[config.mk]
export PLATFORM = asap7
export DESIGN_NAME = clock_display_scan_flat
export DESIGN_NICKNAME = d
export VERILOG_FILES = /design/src/rtl/clock_disp_pkg.sv /design/src/rtl/clock_display_scan_if.sv /design/src/rtl/bcd_to_seg7.sv /design/src/rtl/clock_display_scan.sv /design/src/flat_wrapper.sv
export SDC_FILE = /design/constraint.sdc
export NUM_CORES = 1
export LEC_CHECK = 0
export BUFFER_PORTS_ARGS = -buffer_cell BUFx2_ASAP7_75t_R
export CAP_MARGIN = 30
export CORE_ASPECT_RATIO = 1.1
export CORE_UTILIZATION = 40
export CORNER = BC
export DETAILED_ROUTE_END_ITERATION = 10
export GPL_ROUTABILITY_DRIVEN = 0
export PLACE_DENSITY_LB_ADDON = 0.25
export SYNTH_ARGS = -nofsm -noshare
export SYNTH_HDL_FRONTEND = slang
export SYNTH_SLANG_ARGS = --single-unit
export TNS_END_PERCENT = 30
[constraint.sdc]
# times in ps, capacitances in fF
create_clock -name clk -period 276 [get_ports clk]
set_input_delay 0 -clock clk [delete_from_list [all_inputs] [get_ports clk]]
set_output_delay 0 -clock clk [all_outputs]
set_load 1 [all_outputs]
[src/rtl/clock_disp_pkg.sv]
// clock_disp_pkg: segment patterns, slot indices and edit-select encodings
// shared by the clock display scanner.
package clock_disp_pkg;
    localparam logic [6:0] SEG_DIGIT [0:9] = '{
        7'h3F, 7'h06, 7'h5B, 7'h4F, 7'h66, 7'h6D, 7'h7D, 7'h07, 7'h7F, 7'h6F
    };
    localparam logic [6:0] SEG_DASH = 7'h40;
    localparam logic [1:0] SLOT_MIN_ONES = 2'd0;
    localparam logic [1:0] SLOT_MIN_TENS = 2'd1;
    localparam logic [1:0] SLOT_HR_ONES  = 2'd2;
    localparam logic [1:0] SLOT_HR_TENS  = 2'd3;
    typedef enum logic [1:0] {
        EDIT_NONE  = 2'b00,
        EDIT_HOURS = 2'b01,
        EDIT_MINS  = 2'b10,
        EDIT_ALL   = 2'b11
    } edit_sel_e;
endpackage

[src/rtl/clock_display_scan_if.sv]
// clock_display_scan_if: time/edit inputs and 7-segment pin outputs of the scanner.
interface clock_display_scan_if;
    logic [7:0] hour;
    logic [7:0] minute;
    logic [1:0] edit_sel;
    logic [6:0] seg;
    logic       dp;
    logic [3:0] an;
    modport master (output hour, minute, edit_sel, input seg, dp, an);
    modport slave  (input hour, minute, edit_sel, output seg, dp, an);
endinterface

[src/rtl/bcd_to_seg7.sv]
// bcd_to_seg7: BCD nibble to logical {g,f,e,d,c,b,a} pattern, dash for 10..15.
module bcd_to_seg7
    import clock_disp_pkg::*;
(
    input  logic [3:0] i_bcd,
    output logic [6:0] o_seg
);
    always_comb o_seg = (i_bcd > 4'd9) ? SEG_DASH : SEG_DIGIT[i_bcd];
endmodule

[src/rtl/clock_display_scan.sv]
// clock_display_scan: scans a 4-digit multiplexed 7-segment clock display with
// per-frame snapshot, blinking colon, edit flashing and leading-zero blanking.
module clock_display_scan
    import clock_disp_pkg::*;
#(
    parameter int SCAN_DIV    = 1000,
    parameter int BLINK_TICKS = 256,
    parameter bit ACTIVE_LOW  = 1'b1,
    parameter bit LZ_BLANK    = 1'b1
) (
    input  logic                 clk,
    input  logic                 reset,
    clock_display_scan_if.slave  bus
);
    localparam int PW = $clog2(SCAN_DIV);
    localparam int BW = $clog2(BLINK_TICKS) + 1;
    localparam logic [PW-1:0] P_LAST = PW'(SCAN_DIV - 1);
    localparam logic [BW-1:0] B_LAST = BW'(BLINK_TICKS - 1);

    logic [PW-1:0] r_pre;
    logic [1:0]    r_idx;
    logic          r_started;
    logic [BW-1:0] r_blink;
    logic          r_phase;
    logic [7:0]    r_hour;
    logic [7:0]    r_minute;
    logic [6:0]    r_seg;
    logic          r_dp;
    logic [3:0]    r_an;

    logic       w_tick;
    logic [1:0] w_idx;
    logic [7:0] w_hour;
    logic [7:0] w_minute;
    logic [3:0] w_digit;
    logic [6:0] w_seg;
    logic       w_blank;
    logic [3:0] w_an;

    // Slot 0 reads the live inputs: that is the edge the frame snapshot is taken.
    always_comb begin
        w_tick   = r_pre == P_LAST;
        w_idx    = r_started ? r_idx + 2'd1 : SLOT_MIN_ONES;
        w_hour   = (w_idx == SLOT_MIN_ONES) ? bus.hour   : r_hour;
        w_minute = (w_idx == SLOT_MIN_ONES) ? bus.minute : r_minute;
        w_digit  = (w_idx == SLOT_MIN_ONES) ? w_minute[3:0] :
                   (w_idx == SLOT_MIN_TENS) ? w_minute[7:4] :
                   (w_idx == SLOT_HR_ONES)  ? w_hour[3:0]   : w_hour[7:4];
        w_blank  = (LZ_BLANK && w_idx == SLOT_HR_TENS && w_hour[7:4] == 4'd0) ||
                   (r_phase && bus.edit_sel[0] && w_idx[1]) ||
                   (r_phase && bus.edit_sel[1] && !w_idx[1]);
        w_an     = w_blank ? 4'd0 : 4'b0001 << w_idx;
    end

    bcd_to_seg7 u_dec (.i_bcd(w_digit), .o_seg(w_seg));

    always_ff @(posedge clk) begin
        if (reset) begin
            r_pre     <= '0;
            r_idx     <= SLOT_MIN_ONES;
            r_started <= 1'b0;
            r_blink   <= '0;
            r_phase   <= 1'b0;
            r_hour    <= '0;
            r_minute  <= '0;
            r_seg     <= {7{ACTIVE_LOW}};
            r_dp      <= ACTIVE_LOW;
            r_an      <= {4{ACTIVE_LOW}};
        end else begin
            r_pre <= w_tick ? '0 : r_pre + 1'b1;
            if (w_tick) begin
                r_started <= 1'b1;
                r_idx     <= w_idx;
                r_blink   <= (r_blink == B_LAST) ? '0 : r_blink + 1'b1;
                if (r_blink == B_LAST) r_phase <= !r_phase;
                if (w_idx == SLOT_MIN_ONES) begin
                    r_hour   <= bus.hour;
                    r_minute <= bus.minute;
                end
                r_an  <= w_an ^ {4{ACTIVE_LOW}};
                r_seg <= (w_blank ? 7'd0 : w_seg) ^ {7{ACTIVE_LOW}};
                r_dp  <= (w_idx == SLOT_HR_ONES && !r_phase && !w_blank) ^ ACTIVE_LOW;
            end
        end
    end

    assign bus.seg = r_seg;
    assign bus.dp  = r_dp;
    assign bus.an  = r_an;
endmodule

[src/flat_wrapper.sv]
// flat-port wrapper written by rule: the top's interface ports become plain ports
module clock_display_scan_flat import clock_disp_pkg::*;
#(
    parameter int SCAN_DIV    = 1000,
    parameter int BLINK_TICKS = 256,
    parameter bit ACTIVE_LOW  = 1'b1,
    parameter bit LZ_BLANK    = 1'b1
)
  (clk, reset, bus_hour, bus_minute, bus_edit_sel, bus_seg, bus_dp, bus_an);
  clock_display_scan_if bus_i ();
  input  logic clk;
  input  logic reset;
  input wire logic [$bits(bus_i.hour)-1:0] bus_hour;
  input wire logic [$bits(bus_i.minute)-1:0] bus_minute;
  input wire logic [$bits(bus_i.edit_sel)-1:0] bus_edit_sel;
  output wire logic [$bits(bus_i.seg)-1:0] bus_seg;
  output wire logic [$bits(bus_i.dp)-1:0] bus_dp;
  output wire logic [$bits(bus_i.an)-1:0] bus_an;
  assign bus_i.hour = bus_hour;
  assign bus_i.minute = bus_minute;
  assign bus_i.edit_sel = bus_edit_sel;
  assign bus_seg = bus_i.seg;
  assign bus_dp = bus_i.dp;
  assign bus_an = bus_i.an;
  clock_display_scan #(.SCAN_DIV(SCAN_DIV), .BLINK_TICKS(BLINK_TICKS), .ACTIVE_LOW(ACTIVE_LOW), .LZ_BLANK(LZ_BLANK)) u_core (.clk(clk), .reset(reset), .bus(bus_i));
endmodule
==> results.json, run 1 <==
{
  "min_period_over_period_pct": 91.1,
  "netlist_area_um2": 32.5,
  "setup_ws_ps": 24.6,
  "synth_top_area_share_pct": 42.2,
  "min_period_ps": 251,
  "worst_slew_pin_slew_ps": 94.1,
  "nFillCells": 419,
  "clk_path_buf_depth": 2,
  "ant_nets": 0,
  "numCtsBuffers": 5,
  "die_h_um": 11.4,
  "fmax_ghz": 3.98,
  "ys_ff_latch": 47,
  "swShare_pct": 21.4,
  "wire_per_inst_um": 1.49,
  "cp.required_ps": 305,
  "leakage_nw": 25.6,
  "numPortBuffers": 31,
  "clk_pin_slew_ps": 31,
  "hold_path_depth": 4,
  "stdcell_area_um2": 40.0,
  "critical_path_class": "flop to flop",
  "firstDrtPassIters": 3,
  "core_area_um2": 78.3,
  "placedCellCount": 337,
  "critPathLaunch": "u_core.r_started$_SDFFE_PP0P_",
  "cts_sinks": 47,
  "finalSetupTns_ps": 0,
  "wl_um": 563,
  "insertion_delay_ps": 41,
  "synth_cell_type_count": 32,
  "fin_util_pct": 51.0,
  "syn_avg_cell_area_um2": 0.134,
  "cp-start-kind": "flop",
  "die_x_um": 10.6,
  "power_frac_comb_pct": 7.6,
  "grt_pass1_vias": 2322,
  "htreeDepth": 2,
  "pre_cts_ws_ps": 34.3,
  "diodes": 0,
  "cts_tree": "built",
  "reg2reg_slack_ps": 25,
  "synthCells": 243,
  "yosysSeqAreaShare_pct": 42.2,
  "start_util_pct": 41.5,
  "grt_max_degree": 20,
  "p_sw_uw": 103,
  "core.rowCount": 34,
  "p_per_area_nw_per_um2": 12000,
  "grt_pass1_wl_um": 972,
  "yosysWarnings": 1,
  "hp-start": "bus_minute[3]",
  "post_cts.repair.setup_buffers": 0,
  "drive_gt1_share_pct": 38.9,
  "clkPwrFrac_pct": 38.8,
  "areaGrowthSynthToFinish_pct": 23.1,
  "fin_nets": 330,
  "syn-num-nets": 263,
  "final_common_cell": "BUFx2",
  "root_buffer": "BUFx2",
  "reg2reg_from": "u_core.r_started$_SDFFE_PP0P_",
  "drv_slew": 0,
  "status": "finished clean",
  "rr_worst_depth": 6,
  "cp-end-kind": "flop",
  "slew_headroom_pct": 70.6,
  "yosysTopAreaCell": "DFFHQNx1",
  "peakVddDrop_mv": 2.66,
  "grt_util_all_layers_pct": 5.98,
  "skew_ps": 4.11,
  "pwr-share-seq_pct": 53.6,
  "fin_cells": 379,
  "overflow": 0,
  "io_pins": 32,
  "worst-path-max-fanout": 9,
  "hpwlAfterDp_um": 414,
  "holdWs_ps": 1.77,
  "arrival_ps": 280,
  "vias_per_cell": 6.15,
  "finalSetupViolCount": 0,
  "p_total_uw": 481,
  "placed_area_um2": 36.4,
  "hold_viol_final": 0,
  "final_cell_mix": "71 x BUFx2, 47 x DFFHQNx1, 31 x INVx1",
  "drt_iter0_markers": 61,
  "cap_violations": 0,
  "vias": 2330,
  "synth_area_leaders": "DFFHQNx1 42%, AO32x1 5.4%, NAND2x1 4.6%",
  "rsz0062_at_grt": "false",
  "die_area_um2": 121,
  "p_int_uw": 378,
  "hold_class": "primary input to flop",
  "drc_errors": 0
}
## per-layer routing
metal	vias up	share of wire (%)	GRT usage (%)	wire, µm
M2	1240	38	12.3	214
M4	23	6.4	1.82	36
M7	-	0	0	0
M5	0	4.4	2.19	25
M6	0	0	0	0
M1	982	-	-	-
M3	85	51	12.6	287
## worst max-delay path, cell delays in order (launching register included)
cell	delay [ps]
DFFHQNx1	59
INVx1	30
AND2x2	30
AOI221x1	48
OR2x2	34
AO32x1	26
AOI22x1	10
## state kept, by name (all words and copies together) (netlist names)
signal	flops
u_core.r_pre	10
u_core.r_blink	9
u_core.r_hour	8
u_core.bus.seg	7
u_core.bus.an	4
u_core.r_minute	4
u_core.r_idx	2
u_core.bus.dp	1
u_core.r_phase	1
u_core.r_started	1
## power by group through the flow
stage / combinational (mW) / clock (mW) / sequential (mW)
6_report: 0.0365 / 0.187 / 0.258
2_1_floorplan: 0.0201 / 0 / 0.268
5_1_grt: 0.0384 / 0.195 / 0.258
3_3_place_gp: 0.0289 / 0 / 0.268
3_5_place_dp: 0.0290 / 0 / 0.268
4_1_cts: 0.0367 / 0.190 / 0.258
## cell usage after synthesis, drive strengths merged
library cell / n
OR5: 4
DFFHQN: 47
AO32: 15
OAI21: 6
OR4: 3
BUF: 10
AO221: 2
OR3: 10
INV: 31
XNOR2: 3
NOR2: 12
AND2: 15
AOI221: 4
AOI21: 4
NAND2: 17
OR2: 10
AO21: 11
XOR2: 5
AND4: 3
AOI22: 9
OA211: 3
AO22: 2
OA21: 3
AND3: 14
## final timing paths
path,to
hold reg to reg,u_core.bus.seg[1]$_SDFFE_PP1P_
setup / recovery,u_core.bus.seg[0]$_SDFFE_PP1P_
setup reg to reg,u_core.bus.seg[0]$_SDFFE_PP1P_
hold / removal,u_core.bus.seg[1]$_SDFFE_PP1P_
## what timing repair did
| action | 4_1_cts | 5_1_grt |
|---|---|---|
| hold buffers | 34 | 0 |
| hold endpoints to repair | 13 | 0 |
| gates resized for setup | 0 | 0 |
## layout make-up
| cell class | instances | area, µm² | share of cell area [%] |
|---|---|---|---|
| clock buffers | 8 | 1.11 | 2.77 |
| inverters | 31 | 1.36 | 3.39 |
| multi-input cells | 155 | 16.7 | 41.6 |
| flip-flops and latches | 47 | 13.7 | 34.3 |
| well taps | 68 | 1.98 | 4.96 |
| repair buffers | 70 | 5.18 | 12.9 |
## cells by family (layout without fill, tap and decap cells)
kind of cell | after synthesis | after routing | share of synthesized area [%]
compound gates | 59 | 59 | 22.2
xor+xnor | 8 | 8 | 4.00
buf+inv | 41 | 109 | 6.51
flops | 47 | 47 | 42.2
simple gates | 88 | 88 | 25.1
No activity file was read; power rests on OpenSTA's default activity.
==> inputs of run 2 (changes only) <==
Settings changed: SYNTH_HIERARCHICAL set to 1, SYNTH_MINIMUM_KEEP_SIZE set to 0.
==> results.json, run 2 <==
{
  "status": "finished clean",
  "crit_family": "compound AO/OA/AOI/OAI gates",
  "insertion_delay_ps": 41,
  "multiInputGateArea_um2": 16.4,
  "synth_common_cells": "47 x DFFHQNx1, 34 x INVx1, 14 x AND3x1",
  "vias_per_cell": 6.09,
  "start_util_pct": 40.5,
  "p_sw_uw": 106,
  "clkPwrFrac_pct": 32.8,
  "peakVddDrop_mv": 3.04,
  "holdWs_ps": 1.55,
  "yosysWarnings": 34,
  "finalSetupTns_ps": 0,
  "grt_util_all_layers_pct": 5.99,
  "yosysTopAreaCell": "DFFHQNx1",
  "die_h_um": 11.5,
  "ys_ff_latch": 47,
  "min_period_ps": 243,
  "die_area_um2": 123,
  "async_reset_ff_share_pct": 0,
  "clk_path_buf_depth": 2,
  "netlist_area_um2": 33.1,
  "critPathLaunch": "u_core/r_idx[0]$_SDFFE_PP0P_",
  "critical_path_class": "flop to flop",
  "crit_path_top_delay_cell": "DFFHQNx1",
  "cp-end-kind": "flop",
  "drc_errors": 0,
  "die_x_um": 10.7,
  "fin_nets": 337,
  "firstDrtPassIters": 3,
  "nFillCells": 472,
  "grt_pass1_wl_um": 980,
  "synthCells": 247,
  "synth_top_area_share_pct": 41.4,
  "p_per_area_nw_per_um2": 11100,
  "p_int_uw": 339,
  "placed_area_um2": 36.3,
  "cts_sinks": 47,
  "crit_buf_inv": 3,
  "numCtsBuffers": 5,
  "root_buffer": "BUFx2",
  "arrival_ps": 272,
  "grt_pass1_vias": 2319,
  "syn-num-nets": 267,
  "wl_um": 560,
  "areaGrowthSynthToFinish_pct": 21.4,
  "drt_iter0_markers": 60,
  "pwr-share-seq_pct": 58.1,
  "cp-start-kind": "flop",
  "leakage_nw": 26.2,
  "numPortBuffers": 31,
  "worst-path-max-fanout": 9,
  "power_frac_comb_pct": 9.2,
  "slew_headroom_pct": 71.6,
  "vias": 2361,
  "final_cell_mix": "78 x BUFx2, 47 x DFFHQNx1, 34 x INVx1",
  "diodes": 0,
  "yosysMostFrequentCell": "DFFHQNx1",
  "worst_slew_pin_slew_ps": 90.9,
  "hp-start": "bus_edit_sel[1]",
  "slowest_delay_ps": 44,
  "core_area_um2": 81.6,
  "overflow": 0,
  "io_pins": 32,
  "synth_cell_type_count": 31,
  "syn_avg_cell_area_um2": 0.134,
  "synth_area_leaders": "DFFHQNx1 41%, AOI22x1 4.8%, INVx1 4.5%",
  "min_period_over_period_pct": 88.0,
  "top_register": "u_core/r_pre",
  "p_total_uw": 445,
  "stdcell_area_um2": 40.2,
  "cap_violations": 0,
  "cp.required_ps": 305,
  "core.rowCount": 35,
  "crit_chain": "INVx1, OR3x1, AO21x1, OA21x2, OA22x2, INVx1, AO21x1, AOI22x1, BUFx2, AOI22x1",
  "reg2reg_from": "u_core/r_idx[0]$_SDFFE_PP0P_",
  "clk_pin_slew_ps": 33,
  "fin_util_pct": 49.2,
  "drive_gt1_share_pct": 42.1,
  "ant_nets": 0,
  "hold_class": "primary input to flop",
  "htreeDepth": 2,
  "yosysSeqAreaShare_pct": 41.4,
  "cts_resized": 0,
  "wire_per_inst_um": 1.44,
  "cts_tree": "built",
  "skew_ps": 4.30,
  "rsz0062_at_grt": "false",
  "hpwlAfterDp_um": 388,
  "finalSetupViolCount": 0,
  "hold_viol_final": 0,
  "synth_ff_type": "DFFHQNx1",
  "swShare_pct": 23.7,
  "final_common_cell": "BUFx2",
  "drv_slew": 0,
  "largest_reg_flops": 10,
  "fmax_ghz": 4.11,
  "seq_area_um2": 13.7,
  "largestRegisters": "u_core/r_pre: 10 flops, u_core/r_blink: 9 flops, u_core/r_hour: 8 flops",
  "grt_max_degree": 19
}
## run 2: cell count changes after synthesis, sizes merged, moves of 4 or more
cell and change:
AOI221 -4, OR4 +8, OR2 -4, NOR2 -6, BUF +5, NAND2 -6, OA21 +5, AO32 -5
## run 2: per-layer routing
| layer | vias up | wire, µm | GRT usage [%] |
|---|---|---|---|
| M1 | 994 | - | - |
| M2 | 1260 | 228 | 13.3 |
| M3 | 87 | 275 | 12.3 |
| M4 | 20 | 36 | 1.71 |
| M5 | 0 | 19 | 1.81 |
| M6 | 0 | 0 | 0 |
| M7 | - | 0 | 0 |
## run 2: what timing repair did
| action | CTS | global route |
|---|---|---|
| setup buffers | 0 | 0 |
| setup endpoints to repair | 0 | 0 |
| hold endpoints to repair | 15 | 0 |
| hold buffers | 42 | 0 |
## run 2: metrics by stage
stage / setup WS [ps] / std cells
global placement: 44.2 / 338
floorplan: 33.5 / 247
detailed placement: 42.1 / 338
global route: 23.7 / 388
finish: 33.0 / 388
CTS: 34.7 / 388
## run 2: kinds of logic after synthesis
group / count (synthesis) / synth area share [%]
DFF: 47 / 41.4
buffers and inverters: 49 / 9.03
xor gates and xnor gates: 11 / 5.38
and+or+nand+nor: 76 / 21.7
AOI/OAI and AO/OA: 64 / 22.4
## run 2: path summary, 6_finish.rpt
kind	to	slack [ps]	cells past startpoint
worst max-delay path	u_core/bus.seg[5]$_SDFFE_PP1P_	33	10
worst min-delay path	u_core/bus.an[1]$_SDFFE_PP1P_	2	5
worst max register to register	u_core/bus.seg[5]$_SDFFE_PP1P_	33	10
worst min register to register	u_core/bus.seg[4]$_SDFFE_PP1P_	37	1
## run 2: power groups by stage
stage	combinational, mW	clock, mW	sequential (mW)
finish	0.0408	0.146	0.258
global route	0.0429	0.155	0.258
CTS	0.0407	0.147	0.258
detailed placement	0.0315	0	0.268
global placement	0.0313	0	0.268
floorplan	0.0264	0	0.268
## run 2: worst min-delay path, delay by kind of cell
kind / cells / cell delay [ps]
AND/OR/NAND/NOR: 2 / 22
AO/OA/AOI/OAI: 2 / 23
buffers and inverters: 1 / 11
## run 2: layout make-up
cell class,count,area share (%)
flip-flops and latches,47,34.1
inverters,34,3.70
clock inverters,1,0.181
repair buffers,78,14.3
clock buffers,7,1.78
well taps,70,5.08
multi-input cells,151,40.8
==> inputs of run 3 (changes only) <==
Settings changed: CELL_PAD_IN_SITES_DETAIL_PLACEMENT set to 0, CELL_PAD_IN_SITES_GLOBAL_PLACEMENT set to 2, CORE_UTILIZATION 40 to 41.
Clock period 276 ps to 294 ps, I/O delays scaled along.
==> results.json, run 3 (synthesis gave the netlist of run 2 again) <==
{
  "peakVddDrop_mv": 2.91,
  "critical_path_class": "flop to flop",
  "io_pins": 32,
  "min_period_ps": 244,
  "clkPwrFrac_pct": 28.2,
  "largest_reg_flops": 10,
  "hpwlAfterDp_um": 390,
  "fmax_ghz": 4.09,
  "p_sw_uw": 96.9,
  "nFillCells": 444,
  "vias": 2287,
  "grt_pass1_vias": 2311,
  "wl_um": 557,
  "skew_ps": 3.76,
  "cap_violations": 0,
  "cts_resized": 0,
  "ant_nets": 0,
  "cp-start-kind": "flop",
  "top_register": "u_core/r_pre",
  "hold_viol_final": 0,
  "wire_per_inst_um": 1.45,
  "clk_pin_slew_ps": 32,
  "pwr-share-seq_pct": 62.1,
  "areaGrowthSynthToFinish_pct": 20.4,
  "clk_path_buf_depth": 2,
  "cp-end-kind": "flop",
  "rsz0062_at_grt": "false",
  "min_period_over_period_pct": 83.1,
  "largestRegisters": "u_core/r_pre: 10 flops, u_core/r_blink: 9 flops, u_core/r_hour: 8 flops",
  "crit_chain": "OR3x1, OR4x1, NOR2x1, BUFx3, AO21x1, AO32x1, BUFx2",
  "swShare_pct": 24.9,
  "drt_iter0_markers": 17,
  "slowest_delay_ps": 50,
  "status": "finished clean",
  "overflow": 0,
  "seq_area_um2": 13.7,
  "die_area_um2": 121,
  "cp.required_ps": 328,
  "final_common_cell": "BUFx2",
  "numPortBuffers": 31,
  "grt_util_all_layers_pct": 6.10,
  "firstDrtPassIters": 3,
  "arrival_ps": 278,
  "grt_max_degree": 19,
  "multiInputGateArea_um2": 16.4,
  "die_h_um": 11.4,
  "p_total_uw": 390,
  "numCtsBuffers": 5,
  "drc_errors": 0,
  "core.rowCount": 34,
  "core_area_um2": 78.3,
  "die_x_um": 10.6,
  "finalSetupViolCount": 0,
  "p_int_uw": 293,
  "vias_per_cell": 5.94,
  "crit_family": "simple AND/OR/NAND/NOR gates",
  "final_cell_mix": "78 x BUFx2, 47 x DFFHQNx1, 34 x INVx1",
  "hold_class": "primary input to flop",
  "cts_sinks": 47,
  "drive_gt1_share_pct": 42.0,
  "leakage_nw": 26.0,
  "drv_slew": 0,
  "start_util_pct": 42.2,
  "crit_buf_inv": 2,
  "p_per_area_nw_per_um2": 9790,
  "htreeDepth": 2,
  "root_buffer": "BUFx2",
  "power_frac_comb_pct": 9.7,
  "holdWs_ps": 1.47,
  "slew_headroom_pct": 72.3,
  "insertion_delay_ps": 41,
  "cts_tree": "built",
  "grt_pass1_wl_um": 979,
  "crit_path_top_delay_cell": "DFFHQNx1",
  "worst-path-max-fanout": 14,
  "finalSetupTns_ps": 0,
  "diodes": 0,
  "worst_slew_pin_slew_ps": 88.5,
  "fin_nets": 336
}
==> run 3: cell types whose count changed in the layout (fill, tap and decap cells not counted), sizes merged <==
cell / before / now
INV: 35 / 36
BUF: 85 / 83
==> run 3: layout make-up <==
cell class,count,area share [%]
clock buffer,6,1.10
tap,68,4.98
timing repair buffer,77,14.3
multi-input combinational,151,41.1
inverter,34,3.73
sequential,47,34.4
clock inverter,2,0.366
==> run 3: stage by stage <==
| stage | setup slack [ps] | cells | util (%) | area, µm² |
|---|---|---|---|---|
| after floorplan | 51.5 | 247 | - | 33.1 |
| after global placement | 61.8 | 336 | 46.3 | 36.3 |
| after detailed placement | 60.3 | 336 | 46.3 | 36.3 |
| after CTS | 48.8 | 384 | 50.8 | 39.8 |
| after global routing | 39.4 | 385 | 50.9 | 39.8 |
| final | 49.7 | 385 | 50.9 | 39.8 |
==> run 3: worst register-to-register path: cells and delay by family, from the launching register on <==
| family | cells | stage delay [ps] |
|---|---|---|
| AND/OR/NAND/NOR | 3 | 91 |
| flip-flops | 1 | 50 |
| AO/OA/AOI/OAI | 2 | 58 |
| buffers and inverters | 2 | 37 |
==> run 3: worst paths after layout <==
check | cells past startpoint | endpoint | slack (ps) | startpoint
max | 7 | u_core/r_minute[6]$_SDFFE_PP0P_ | 50 | u_core/r_pre[0]$_SDFF_PP0_
min | 5 | u_core/r_hour[6]$_SDFFE_PP0P_ | 1 | reset
max reg2reg | 7 | u_core/r_minute[6]$_SDFFE_PP0P_ | 50 | u_core/r_pre[0]$_SDFF_PP0_
min reg2reg | 1 | u_core/bus.seg[5]$_SDFFE_PP1P_ | 36 | u_core/bus.seg[5]$_SDFFE_PP1P_
==> run 3: power groups by stage <==
stage | clock network (mW) | registers, mW | logic, mW
finish | 0.110 | 0.242 | 0.0376
global route | 0.120 | 0.243 | 0.0397
CTS | 0.114 | 0.242 | 0.0375
detailed placement | 0 | 0.252 | 0.0296
global placement | 0 | 0.252 | 0.0296
floorplan | 0 | 0.252 | 0.0248
==> run 3: what timing repair did <==
item                                   4_1_cts  5_1_grt
setup buffers                                0        0
endpoints found under the hold margin       15        1
hold buffers                                40        1
==> run 3: routing by layer <==
layer  track usage (%)  routed length, µm  part of all wire [%]
M6                   0                  0                     0
M3                12.2                273                    49
M2                13.3                231                    41
M5                1.90                 17                   3.1
M4                2.29                 35                   6.3
M7                   0                  0                     0
